$ cat src/rtl/iomem_arbiter.sv
// ============================================================================
//  Module      : iomem_arbiter
//  Description : Two-master round-robin arbiter with bus timeout for the
//                PicoRV32 iomem bus.
//  Revision    : 1.0 - initial release
// ============================================================================
`default_nettype none

module iomem_arbiter #(
  parameter int          TIMEOUT  = 255,
  parameter int          TW       = 8,
  parameter logic [31:0] ERR_DATA = 32'hDEADBEEF
) (
  input  logic        ck,
  input  logic        rst,
  input  logic        m0_valid,
  input  logic [3:0]  m0_wstrb,
  input  logic [31:0] m0_addr,
  input  logic [31:0] m0_wdata,
  output logic        m0_ready,
  output logic [31:0] m0_rdata,
  input  logic        m1_valid,
  input  logic [3:0]  m1_wstrb,
  input  logic [31:0] m1_addr,
  input  logic [31:0] m1_wdata,
  output logic        m1_ready,
  output logic [31:0] m1_rdata,
  output logic        s_valid,
  output logic [3:0]  s_wstrb,
  output logic [31:0] s_addr,
  output logic [31:0] s_wdata,
  input  logic        s_ready,
  input  logic [31:0] s_rdata,
  output logic        timeout
);

  typedef enum logic [1:0] {
    ST_IDLE = 2'd0,
    ST_GNT0 = 2'd1,
    ST_GNT1 = 2'd2
  } state_t;

  localparam logic [TW-1:0] c_CNT_LAST = TW'(TIMEOUT - 1);

  state_t        r_state;
  state_t        w_state_nxt;
  logic          r_last;
  logic          w_last_nxt;
  logic [TW-1:0] r_cnt;
  logic [TW-1:0] w_cnt_nxt;

  logic          w_sel1;
  logic          w_req;
  logic          w_expired;
  logic [31:0]   w_rdata;

  assign w_sel1    = (r_state == ST_GNT1);
  assign w_req     = w_sel1 ? m1_valid : m0_valid;
  assign w_expired = (r_cnt == c_CNT_LAST);
  // A real slave response always takes precedence over the timeout.
  assign w_rdata   = s_ready ? s_rdata : ERR_DATA;

  always_ff @(posedge ck or negedge rst) begin
    if (!rst) begin
      r_state <= ST_IDLE;
      r_last  <= 1'b1;
      r_cnt   <= '0;
    end else begin
      r_state <= w_state_nxt;
      r_last  <= w_last_nxt;
      r_cnt   <= w_cnt_nxt;
    end
  end

  always_comb begin
    w_state_nxt = r_state;
    w_last_nxt  = r_last;
    w_cnt_nxt   = r_cnt;
    s_valid     = 1'b0;
    s_wstrb     = 4'h0;
    s_addr      = 32'h0;
    s_wdata     = 32'h0;
    m0_ready    = 1'b0;
    m1_ready    = 1'b0;
    m0_rdata    = 32'h0;
    m1_rdata    = 32'h0;
    timeout     = 1'b0;

    case (r_state)
      ST_IDLE: begin
        w_cnt_nxt = '0;
        if (m0_valid && m1_valid) begin
          w_state_nxt = r_last ? ST_GNT0 : ST_GNT1;
        end else if (m0_valid) begin
          w_state_nxt = ST_GNT0;
        end else if (m1_valid) begin
          w_state_nxt = ST_GNT1;
        end
      end
      ST_GNT0, ST_GNT1: begin
        if (!w_req) begin
          // Granted master withdrew its request: abandon without a response.
          w_state_nxt = ST_IDLE;
        end else begin
          s_valid = 1'b1;
          s_wstrb = w_sel1 ? m1_wstrb : m0_wstrb;
          s_addr  = w_sel1 ? m1_addr  : m0_addr;
          s_wdata = w_sel1 ? m1_wdata : m0_wdata;
          if (s_ready || w_expired) begin
            w_state_nxt = ST_IDLE;
            w_last_nxt  = w_sel1;
            timeout     = !s_ready;
            if (w_sel1) begin
              m1_ready = 1'b1;
              m1_rdata = w_rdata;
            end else begin
              m0_ready = 1'b1;
              m0_rdata = w_rdata;
            end
          end else begin
            w_cnt_nxt = r_cnt + TW'(1);
          end
        end
      end
      default: w_state_nxt = ST_IDLE;
    endcase
  end

endmodule

`default_nettype wire

$ cat config.mk
export PLATFORM = asap7
export DESIGN_NAME = iomem_arbiter
export DESIGN_NICKNAME = d
export VERILOG_FILES = /design/src/rtl/iomem_arbiter.sv
export SDC_FILE = /design/constraint.sdc
export NUM_CORES = 1
export LEC_CHECK = 0
export BUFFER_PORTS_ARGS = -buffer_cell BUFx3_ASAP7_75t_R
export CORE_ASPECT_RATIO = 0.5
export CORE_MARGIN = 1.5
export CORE_UTILIZATION = 42
export CORNER = BC
export DETAILED_ROUTE_END_ITERATION = 16
export PLACE_DENSITY = 0.9
export SYNTH_ARGS = -nofsm -noshare
export SYNTH_HDL_FRONTEND = slang
export SYNTH_SLANG_ARGS = --single-unit
$ cat constraint.sdc
# times in ps, capacitances in fF
create_clock -name ck -period 390 [get_ports ck]
set_input_delay 78 -clock ck [delete_from_list [all_inputs] [get_ports ck]]
set_output_delay 78 -clock ck [all_outputs]
set_load 0.5 [all_outputs]
# After elaboration in Yosys (flattened, before gate mapping)
# Cells that the tools add are included.
# word_totals
elab_cells	62
out_inout_bits	136
inputBits	173
reg_bits	11
# classes
n_mux	42
n_reduce_logical	9
addsub	1
n_eq_ne	7
# ops
operator	count
$mux 32	15
$mux 8	2
$pmux 8 s2	1
$mux 1	14
$mux 2	6
$mux 4	3
$add 8x1->8 const B	1
$eq 8x8->1 const B	1
$reduce_and 3->1	2
$ne 2x2->1 const B	2
$ne 4x4->1 const B	1
$pmux 2 s2	1
$ne 3x3->1 const B	1
$eq 2x1->1 const B	1
$eq 2x2->1 const B	1
$logic_not 2->1	1
$reduce_and 2->1	1
$reduce_bool 2->1	1
$reduce_or 2->1	1
$logic_and 1x1->1	1
$logic_not 1->1	1
$logic_or 1x1->1	1

# Logic depth before layout (Yosys ltp)
# Gate-level depths: netlist of run 1.
# depth
depth_word	5
depth_mapped	8

# Worst setup path before layout of run 1
# Ideal clock, no wire load.
# synth_path
kind	input to output
startpoint	input port m0_valid
endpoint	output port m0_rdata[10]
path_stages	7
slack_ps	113.0
required_ps	312.0
arrival_time_ps	199.0
cell_sequence	AND3x1 > BUFx6f > AO21x1 > BUFx6f > AND3x4 > BUFx4f > OA21x2
# synth_between
elab_chain_len	3
# synth_lines
item	line	rtl
start, declared	16	input logic m0_valid,
$mux 1	58	assign w_req = w_sel1 ? m1_valid : m0_valid;
$mux 32	101	if (!w_req) begin
$mux 32	89	case (r_state)
end, declared	21	output logic [31:0] m0_rdata,
# No other way between the ends.

# Final worst setup path of run 1
# layout_path
startpoint	register r_state[1]
endpoint	output port m1_rdata[10]
# layout_between
elab_chain_len	5
elab_cells_between_ends	8
# layout_lines
item	line	rtl
start, declared	45	state_t r_state;
start signal, assigned	69	r_state <= w_state_nxt;
$eq 2x2->1	57, 89	
$mux 32	113	if (w_sel1) begin
$mux 32	109	if (s_ready || w_expired) begin
$mux 32	101	
$mux 32 (*)	89	
end, declared	27	output logic [31:0] m1_rdata,
# Mark *: on every way between the ends. The rest lies on a longest branch, timed or not.

==> reports/metrics.cfg, run 1 <==
[global_routing]
wire_length_of_the_first_global_routing_pass_um = 2615
vias_in_the_first_global_route = 4670
grt_max_degree = 57
gr-usage-all-layers_pct = 12.60
globalRoute.totalOverflow = 0

[logic_synthesis]
mappedNetlistArea_um2 = 38.51
flip_flop_and_latch_count_after_synthesis = 11
yosys.cell_count.top_type = AND3x1
yosys.cell_types.count = 29
postSynthCellCount = 388
yosys.area.top_type_share_pct = 17.95
synth.top_cells.by_area = AND3x1 18%, AO21x1 17%, AND2x2 17%
synth-async-reset-ratio_pct = 100.0
synth.yosys.seq_area_share_pct = 10.83
post_synth.cell_area_avg_um2 = 0.09924
synth-warning-count = 1
leading_cell_types_by_count_after_synthesis = 79 x AND3x1, 76 x AO21x1, 73 x AND2x2, 48 x OA21x2, 37 x BUFx2
synthFlopType = DFFASRHQNx1
yosys.area.top_type = AND3x1

[sta]
final_max_slew_viol_count = 0
report.final.hold_viol_count = 0
rsz_0062_raised_after_global_routing = false
finClkSkew_ps = 1.356
final.setup.worst_slack_ps = 25.06
setup_viol = 0
fin_crit_sh_pct = 93.57
worst_slew_margin_rel_pct = 58.74
fin_hold_ws_ps = 36.90
period_minus_slack_ps = 364.9
fmax_mhz = 2740
max_slew.worst_pin.slew_ps = 132.0
setup_total_negative_slack_ps = 0

[power]
power.share.switching_pct = 42.38
power.sequential.fraction_pct = 7.6
p_sw_mw = 0.3361
p_leak_nw = 48.72
post_route_total_power_mw = 0.7930
clock_power_share_pct = 4.6
comb_power_share_pct = 87.8
power.density_cell_area_nw_per_um2 = 12270
vdd.ir_drop.worst_uv = 4180
intPower_mw = 0.4569

[clock_network]
cts_num_sinks = 11
cts_max_level = 1
cts_root_buf = BUFx4
cts.clk_slew.worst_paths_ps = 12
cts_resized = 0
cts_made_buffers = 3
tritoncts = built
max-clock-path-buffers = 2
clk-insertion-delay-late_ps = 36
postCtsSetupBuffers = 0
postCtsHoldBufs = 0

[placed_design]
dpl_cell_area_um2 = 64.24
replace_congestion = 0.6390
io_buffer_count = 308
post-place-cells = 715
pre_cts_slack_ps = 67.80
hpwl_um = 1523

[die]
coreArea_um2 = 87.48
die_height_um = 9.771
io_pins = 309
die_extent_in_x_um = 16.54
floorplan.initialDensity_pct = 44.02
fp-row-count = 24
design.die.area_um2 = 161.6

[drt]
dr.pass1.iters = 4
routed_wirelength_um = 1808
m3_wirelength_um = 765
drt-wirelength-per-cell_um = 2.515
drt_drc_violations_left = 0
route.vias.total = 4999
m4_wirelength_um = 268
drt-vias-per-instance = 6.953
wirelength_m2_um = 476
detail-route-antenna-nets = 0
drt_iter0_drc = 141

[setup_path]
worst-setup-path-type = flip-flop to output pin
startpoint_type = flip-flop
cells_along_the_critical_path = INVx3 -> AND2x4 -> AND3x1 -> OA21x2 -> BUFx3
setup.worst_path.end_class = output pin
critical_path_data_arrival_time_ps = 287
critical_path_top_delay_cell = AND3x1
req_time_crit_path_ps = 312
critical-path-top-delay-family = simple AND/OR/NAND/NOR gates
critical_path.max_stage_delay_ps = 69
cp.buffers_inverters = 2
cp_max_fanout = 32

[final_layout]
antenna-diode-count = 0
finalNonFillerCells = 719
finalInstanceArea_um2 = 64.62
layout_area_overhead_pct = 67.81
post_route_cells_drive_above_1_share_pct = 67.81
layout.nets = 845
postLayoutCoreUtil_pct = 73.87

[status]
run_status = complete, no violations

[flow_run]
drv.max_cap_violation_count = 0

[min_path]
min_path_type = input pin to async pin

-- final cells by class --
type | count | area (um^2)
fill | 559 | 22.86
multi-input combinational | 321 | 30.14
inverter | 9 | 0.4374
clock buffer | 4 | 0.3791
timing repair buffer | 315 | 27.61
tie | 11 | 0.4811
tap | 48 | 1.400
sequential | 11 | 4.170
-- routing by layer --
metal	track usage, %	part of all wire, %
M2	20.66	26
M3	22.69	42
M4	7.884	15
M5	11.57	16
M6	0	0
M7	0	0
-- final timing paths --
| check | slack (ps) | start | end | depth (start not counted) |
|---|---|---|---|---|
| worst max-delay path | 25 | r_state[1]$_DFFE_PN0P_ | m1_rdata[10] | 5 |
| worst min-delay path | 37 | rst | r_state[0]$_DFFE_PN0P_ | 1 |
| worst max register to register | 121 | r_state[0]$_DFFE_PN0P_ | r_state[1]$_DFFE_PN0P_ | 6 |
| worst min register to register | 54 | r_cnt[7]$_DFFE_PN0P_ | r_cnt[7]$_DFFE_PN0P_ | 2 |
| max in group asynchronous | 332 | rst | r_last$_DFFE_PN1P_ | 1 |
| min in group ck | 54 | r_cnt[7]$_DFFE_PN0P_ | r_cnt[7]$_DFFE_PN0P_ | 2 |
-- registers in the layout, indices dropped and copies added (netlist names) --
signal and cells:
r_state 2, r_cnt 8, r_last 1
-- power groups by stage --
stage                     combinational, mW  sequential, mW  clock (mW)
final                                 0.696          0.0602      0.0365
after global placement                0.692          0.0605           0
after detailed placement              0.696          0.0611           0
after CTS                             0.698          0.0603      0.0362
after global routing                  0.725          0.0614      0.0384
after floorplan                       0.500          0.0534           0
-- cell families after synthesis --
group                     Yosys count  synth area share (%)
and+or+nand+nor                   182                 42.75
buffers and inverters              55                 10.94
DFF                                11                 10.83
xor gates and xnor gates            1                0.4165
AOI/OAI and AO/OA                 138                 34.95
other                               1                0.1136
-- cells in the final DEF (no fill, tap or decap) --
cell type / n
INVx1: 7
AO31x2: 1
AND3x4: 1
AO22x1: 3
BUFx3: 314
AOI21x1: 3
AO211x2: 1
OR2x2: 4
OAI21x1: 4
AND2x2: 73
DFFASRHQNx1: 11
AND3x1: 79
NAND2x1: 4
OA211x2: 2
INVx3: 1
TIEHIx1: 11
AO21x1: 76
OR4x1: 1
XOR2x2: 1
AND2x4: 1
INVx2: 1
OA21x2: 48
NOR2x1: 5
AND4x1: 10
AND5x2: 1
NAND2x2: 1
BUFx2: 1
OR3x1: 2
BUFx4: 3
BUFx6f: 1
(Power assumes the default switching activity.)
==> run 2, diff against run 1 <==
ABC_AREA = 1   (was unset)
CORE_UTILIZATION = 43   (was 42)
PLACE_DENSITY = 0.89   (was 0.9)
==> run 2 against run 1 <==
  * Sequential cell count unchanged
  * Synthesized cell count increased by 11%
  * Synthesized area is 7.0% higher
  * Fmax is 13% higher
  * Non-clock buffer count is 1 lower
  * Combinational power is 12% higher
  * Total power rose by 12%
  * Critical path depth up 1
  * Largest cell class unchanged
==> reports/metrics.cfg, run 2 <==
[setup_path]
critical_path_top_delay_cell = BUFx3
critical_path.max_stage_delay_ps = 59  ; -10 ps
critical_path_data_arrival_time_ps = 246  ; -41 ps
worst_reg2reg_setup_slack_ps = 137  ; +16 ps
r2r-start = r_state[0]$_DFFE_PN0P_
worst_r2r_endpoint = r_cnt[3]$_DFFE_PN0P_
req_time_crit_path_ps = 312  ; about the same
startpoint_type = flip-flop
crit_path_frequent_cell = BUFx3
cells_along_the_critical_path = INVx3 -> BUFx3 -> AND3x1 -> AO21x1 -> AND2x2 -> BUFx3
worst-setup-path-type = flip-flop to output pin
worst_r2r_path_depth = 7  ; +1
critPathCapture = s_addr[20]
cp_max_fanout = 69  ; +120%
setup.worst_path.end_class = output pin
critPathLaunch = r_state[1]$_DFFE_PN0P_

[final_layout]
post_route_cells_drive_above_1_share_pct = 63.60  ; -4.2 points
finalNonFillerCells = 767  ; +6.7%
registers.top_by_ff_count = r_cnt
layout.cells.most_common_list = 312 x BUFx3, 87 x AND3x1, 73 x AND2x2
largest_registers = r_cnt (8), r_state (2), r_last (1)
ff_latch_area_um2 = 4.170  ; unchanged
fill_cells = 537  ; -3.9%
antenna-diode-count = 0  ; unchanged
layout_commonest_cell = BUFx3
layout_area_overhead_pct = 65.53
multi_input_area_um2 = 32.92  ; +9.2%
largest_register_ff_count = 8  ; unchanged
layout.nets = 891  ; +5.4%

[logic_synthesis]
flip_flop_and_latch_count_after_synthesis = 11  ; unchanged
yosys.area.top_type_share_pct = 18.47  ; +0.52 points
post_synth.cell_area_avg_um2 = 0.09604  ; -3.2%
leading_cell_types_by_count_after_synthesis = 87 x AND3x1, 73 x AND2x2, 69 x AO21x1, 53 x OA21x2, 37 x BUFx2
yosys.cell_types.count = 21  ; -28%
synth.top_cells.by_area = AND3x1 18%, AND2x2 15%, AO21x1 15%
adder_and_majority_cell_fraction_of_the_synthesized_area_pct = 0  ; unchanged
synth_simple_gate_area_share_pct = 47.81  ; +5.1 points
synth_compound_area_share_pct = 32.09  ; -2.9 points
synthFlopType = DFFASRHQNx1
synth-async-reset-ratio_pct = 100.0  ; unchanged
largest_family_of_logic_cells_by_synthesized_area = simple AND/OR/NAND/NOR gates
yosys.area.top_type = AND3x1
postSynthCellCount = 429  ; +11%
synth-warning-count = 1  ; unchanged
mappedNetlistArea_um2 = 41.20  ; +7.0%
yosys.cell_count.top_type = AND3x1
synth.yosys.seq_area_share_pct = 10.12  ; -0.71 points
yosys.area_share.xor_xnor_pct = 0  ; -0.42 points

[global_routing]
globalRoute.totalOverflow = 0  ; unchanged
wire_length_of_the_first_global_routing_pass_um = 2608  ; -0.27%
vias_in_the_first_global_route = 4974  ; +6.5%
gr-usage-all-layers_pct = 12.16  ; -0.44 points
grt_max_degree = 70  ; +23%

[drt]
drt_iter0_drc = 165  ; +17%
route.vias.total = 5304  ; +6.1%
detail-route-antenna-nets = 0  ; unchanged
drt_drc_violations_left = 0  ; unchanged
routed_wirelength_um = 1795  ; -0.72%
dr.pass1.iters = 4  ; unchanged
drt-wirelength-per-cell_um = 2.340  ; -6.9%
drt-vias-per-instance = 6.915  ; -0.54%

[clock_network]
cts_root_buf = BUFx4
postCtsSetupBuffers = 0  ; unchanged
cts_made_buffers = 3  ; unchanged
cts_num_sinks = 11  ; unchanged
postCtsHoldBufs = 0  ; unchanged
max-clock-path-buffers = 2  ; unchanged
cts_max_level = 1  ; unchanged
cts_resized = 0  ; unchanged
cts.clk_slew.worst_paths_ps = 13  ; about the same
tritoncts = built
clk-insertion-delay-late_ps = 36  ; about the same

[power]
post_route_total_power_mw = 0.8900  ; +12%
intPower_mw = 0.4890  ; +7.0%
power.density_cell_area_nw_per_um2 = 13050  ; +6.3%
vdd.ir_drop.worst_uv = 5931  ; +42%
comb_power_share_pct = 87.8  ; about the same
p_sw_mw = 0.4010  ; +19%
clock_power_share_pct = 5.8  ; +1.2 points
power.share.switching_pct = 45.05  ; +2.7 points
p_leak_nw = 51.63  ; +6.0%
power.sequential.fraction_pct = 6.5  ; -1.1 points

[sta]
report.final.hold_viol_count = 0  ; unchanged
setup_viol = 0  ; unchanged
final_max_slew_viol_count = 0  ; unchanged
fin_hold_ws_ps = 36.32  ; -0.5799 ps
rsz_0062_raised_after_global_routing = false
worst_slew_margin_rel_pct = 58.33  ; -0.41 points
max_slew.worst_pin.slew_ps = 133.3  ; +1.312 ps
setup_total_negative_slack_ps = 0  ; unchanged
fin_crit_sh_pct = 82.96  ; -11 points
finClkSkew_ps = 1.619  ; +0.2633 ps
fmax_mhz = 3091  ; +13%
period_minus_slack_ps = 323.5  ; -41.40 ps

[flow_run]
drv.max_cap_violation_count = 0  ; unchanged

[die]
die_height_um = 9.922  ; +1.5%
coreArea_um2 = 93.31  ; +6.7%
die_extent_in_x_um = 16.84  ; +1.8%
floorplan.initialDensity_pct = 44.16  ; +0.14 points
io_pins = 309  ; unchanged
design.die.area_um2 = 167.1  ; +3.4%
fp-row-count = 25  ; +4.2%

[placed_design]
io_buffer_count = 308  ; unchanged
replace_congestion = 0.6009  ; -6.0%
post-place-cells = 763  ; +6.7%
hpwl_um = 1498  ; -1.6%

[status]
run_status = complete, no violations

[min_path]
min_path_type = input pin to async pin

==> run 2: changes by cell type after synthesis, moves of 4 or more <==
cell,previous run,this run
AND4x1,10,0
OR2x2,4,0
NOR2x2,0,4
INVx1,7,17
NAND2x1,5,34
OA21x2,48,53
AOI21x1,3,8
AO21x1,76,69
NOR2x1,5,14
AND3x1,79,87
==> run 2: layout make-up <==
class,instances,share of cell area (%)
multi-input cells,355,48.27
repair buffers,314,40.44
flip-flops and latches,11,6.114
well taps,50,2.138
inverters,22,1.539
clock buffers,4,0.7909
tie cells,11,0.7054
==> run 2: cell families after synthesis <==
logic type | Yosys count
and+or+nand+nor | 218
AOI/OAI and AO/OA | 137
buffers and inverters | 62
DFF | 11
other | 1
==> run 2: power by group through the flow <==
stage,sequential [mW],clock (mW),combinational [mW]
CTS,0.0576,0.0519,0.780
global placement,0.0578,0,0.773
floorplan,0.0536,0,0.553
detailed placement,0.0583,0,0.778
finish,0.0574,0.0516,0.781
global route,0.0581,0.0534,0.811
==> run 2: how the worst min path moves through the flow <==
stage                                       to               start  depth (start not counted)
after global placement      r_last$_DFFE_PN1P_  r_last$_DFFE_PN1P_                          2
after global routing      r_cnt[5]$_DFFE_PN0P_                 rst                          1
after CTS                 r_cnt[5]$_DFFE_PN0P_                 rst                          1
after floorplan             r_last$_DFFE_PN1P_  r_last$_DFFE_PN1P_                          2
after detailed placement    r_last$_DFFE_PN1P_  r_last$_DFFE_PN1P_                          2
final                     r_cnt[5]$_DFFE_PN0P_                 rst                          1
==> run 2: layer usage <==
layer  GRT usage, %  up-vias  wire [um]
M6           0.4902        6          6
M7                0        -          0
M4            5.765      272        223
M1                -     2016          -
M3            22.88      476        783
M5            10.43        4        277
M2            20.79     2530        503
==> run 2: critical path, delay by kind of cell (launching register included) <==
family	cells	cell delay (ps)
and+or+nand+nor	2	47
DFF	1	48
buffers and inverters	3	84
AOI/OAI and AO/OA	1	13
==> run 2: stage by stage <==
stage	util [%]	worst slack, ps	area, um^2
after floorplan	-	109.0	41.64
after global placement	72.52	92.18	67.67
after detailed placement	72.52	90.74	67.67
after CTS	73.09	72.32	68.21
after global routing	73.09	59.94	68.21
final	73.09	66.46	68.21
==> run 3, diff against run 2 <==
CORE_UTILIZATION = 40   (was 43)
PLACE_DENSITY = 0.84   (was 0.89)
clock period = 320 ps   (was 390 ps; I/O delays follow)
==> run 3 against run 2 <==
  * Combinational power rose by 23%
  * Final area increased by 0.45%
  * Critical path depth is 1 higher
  * Clock power fell by 16%
  * Setup slack worse by 50 ps
  * Utilization down 4.9 points
  * Total power up 20%
  * Clock skew fell by 0.44 ps
  * Non-clock buffer count rose by 4
  * Critical path type unchanged
  * Routed wire length is 2.2% higher
==> reports/metrics.cfg, run 3 (same netlist as run 2, synthesis figures left out) <==
[clock_network]
postCtsHoldBufs = 0  ; unchanged
cts_max_level = 1  ; unchanged
cts_made_buffers = 3  ; unchanged
cts.clk_slew.worst_paths_ps = 11  ; about the same
cts_root_buf = BUFx4
postCtsSetupBuffers = 0  ; unchanged
clk-insertion-delay-late_ps = 36  ; about the same
tritoncts = built
cts_num_sinks = 11  ; unchanged
cts_resized = 0  ; unchanged
max-clock-path-buffers = 2  ; unchanged

[drt]
drt-wirelength-per-cell_um = 2.374  ; +1.4%
route.vias.total = 5300  ; -0.075%
routed_wirelength_um = 1835  ; +2.2%
detail-route-antenna-nets = 0  ; unchanged
drt_drc_violations_left = 0  ; unchanged
drt-vias-per-instance = 6.856  ; -0.85%
drt_iter0_drc = 123  ; -25%
dr.pass1.iters = 3  ; -1

[die]
floorplan.initialDensity_pct = 41.02  ; -3.1 points
die_height_um = 10.18  ; +2.6%
io_pins = 309  ; unchanged
coreArea_um2 = 100.5  ; +7.7%
die_extent_in_x_um = 17.35  ; +3.0%
design.die.area_um2 = 176.6  ; +5.7%
fp-row-count = 26  ; +4.0%

[global_routing]
grt_use_m4_pct = 7.631  ; +1.9 points
globalRoute.totalOverflow = 0  ; unchanged
vias_in_the_first_global_route = 4808  ; -3.3%
gr-usage-all-layers_pct = 11.93  ; -0.23 points
use_m3_pct = 20.01  ; -2.9 points
global_route_m2_utilization_pct = 20.79  ; about the same
grt.busiest_layer = M2
grt_max_degree = 52  ; -26%
wire_length_of_the_first_global_routing_pass_um = 2637  ; +1.1%

[sta]
finClkSkew_ps = 1.180  ; -0.4393 ps
period_minus_slack_ps = 303.9
max_slew.worst_pin.slew_ps = 99.78  ; -33.57 ps
fmax_mhz = 3290
rsz_0062_raised_after_global_routing = false
report.final.hold_viol_count = 0  ; unchanged
fin_crit_sh_pct = 94.98
setup_viol = 0  ; unchanged
worst_slew_margin_rel_pct = 68.82  ; +10 points
fin_hold_ws_ps = 23.80  ; -12.53 ps
setup_total_negative_slack_ps = 0  ; unchanged
final_max_slew_viol_count = 0  ; unchanged

[power]
p_leak_nw = 51.86  ; +0.43%
power.density_cell_area_nw_per_um2 = 15650  ; +20%
vdd.ir_drop.worst_uv = 5613  ; -5.4%

[placed_design]
hpwl_um = 1572  ; +4.9%
io_buffer_count = 308  ; unchanged
replace_congestion = 0.6076  ; +1.1%

[setup_path]
cells_along_the_critical_path = NOR2x1 -> NAND2x1 -> INVx1 -> AOI21x1 -> NOR2x2 -> OA21x2 -> BUFx3
startpoint_type = flip-flop
cp.buffers_inverters = 2  ; -1
critical_path_data_arrival_time_ps = 240  ; -6 ps
req_time_crit_path_ps = 256  ; -56 ps
critical-path-top-delay-family = simple AND/OR/NAND/NOR gates
worst-setup-path-type = flip-flop to output pin
cp_max_fanout = 25  ; -64%
setup.worst_path.end_class = output pin
critical_path_top_delay_cell = DFFASRHQNx1
critical_path.max_stage_delay_ps = 53  ; -5 ps

[final_layout]
layout.cells.most_common_list = 315 x BUFx3, 87 x AND3x1, 73 x AND2x2
layout_area_overhead_pct = 66.28
post_route_cells_drive_above_1_share_pct = 63.80  ; +0.20 points
layout_commonest_cell = BUFx3
layout.nets = 895  ; +0.45%
registers.top_by_ff_count = r_cnt
largest_register_ff_count = 8  ; unchanged
antenna-diode-count = 0  ; unchanged
largest_registers = r_cnt (8), r_state (2), r_last (1)

[status]
run_status = complete, no violations

[min_path]
min_path_type = input pin to async pin

[flow_run]
drv.max_cap_violation_count = 0  ; unchanged

[run 3: final cells by class]
class / instances / area [um^2]
multi-input combinational: 355 / 32.92
fill: 608 / 31.94
timing repair buffer: 318 / 27.99
sequential: 11 / 4.170
tap: 52 / 1.516
inverter: 22 / 1.050
tie: 11 / 0.4811
clock buffer: 4 / 0.3791
[run 3: power by group]
group	internal, mW	switching, mW
logic	0.505	0.454
clock network	0.0263	0.0171
registers	0.0545	0.0149
total	0.586	0.486
[run 3: per-stage QoR]
stage	power, mW	cell area [um^2]	instances	setup slack, ps	util (%)
after detailed placement	1.031	68.13	769	53.04	67.82
after CTS	1.075	68.51	773	18.86	68.20
after global routing	1.115	68.51	773	4.679	68.20
after floorplan	0.7399	41.64	439	67.00	-
after global placement	1.027	68.13	769	53.94	67.82
final	1.072	68.51	773	16.08	68.20
[run 3: worst reg2reg max path, stage delays in order, from the launching register on]
cell         delay, ps
DFFASRHQNx1         58
NAND3x1             35
NAND2x2             27
BUFx6f              34
NOR2x2              15
INVx1               11
NAND2x2             22
NAND2x1             12
NAND2x1             11
[run 3: per-layer routing]
| layer | vias up | routed length [um] | part of all wire [%] |
|---|---|---|---|
| M7 | - | 0 | 0 |
| M6 | 8 | 7 | 0.38 |
| M5 | 4 | 310 | 17 |
| M4 | 241 | 278 | 15 |
| M3 | 465 | 719 | 39 |
| M2 | 2558 | 519 | 28 |
| M1 | 2024 | - | - |
[run 3: path summary, 6_finish.rpt]
check                                  endpoint                   start  depth (start not counted)  slack, ps
max                                m1_rdata[23]    r_cnt[4]$_DFFE_PN0P_                          7         16
min                        r_cnt[5]$_DFFE_PN0P_                     rst                          1         24
max reg2reg                r_cnt[0]$_DFFE_PN0P_  r_state[0]$_DFFE_PN0P_                          8         82
min reg2reg                  r_last$_DFFE_PN1P_      r_last$_DFFE_PN1P_                          2         51
max in group asynchronous    r_last$_DFFE_PN1P_                     rst                          1        274
min in group ck              r_last$_DFFE_PN1P_      r_last$_DFFE_PN1P_                          2         51
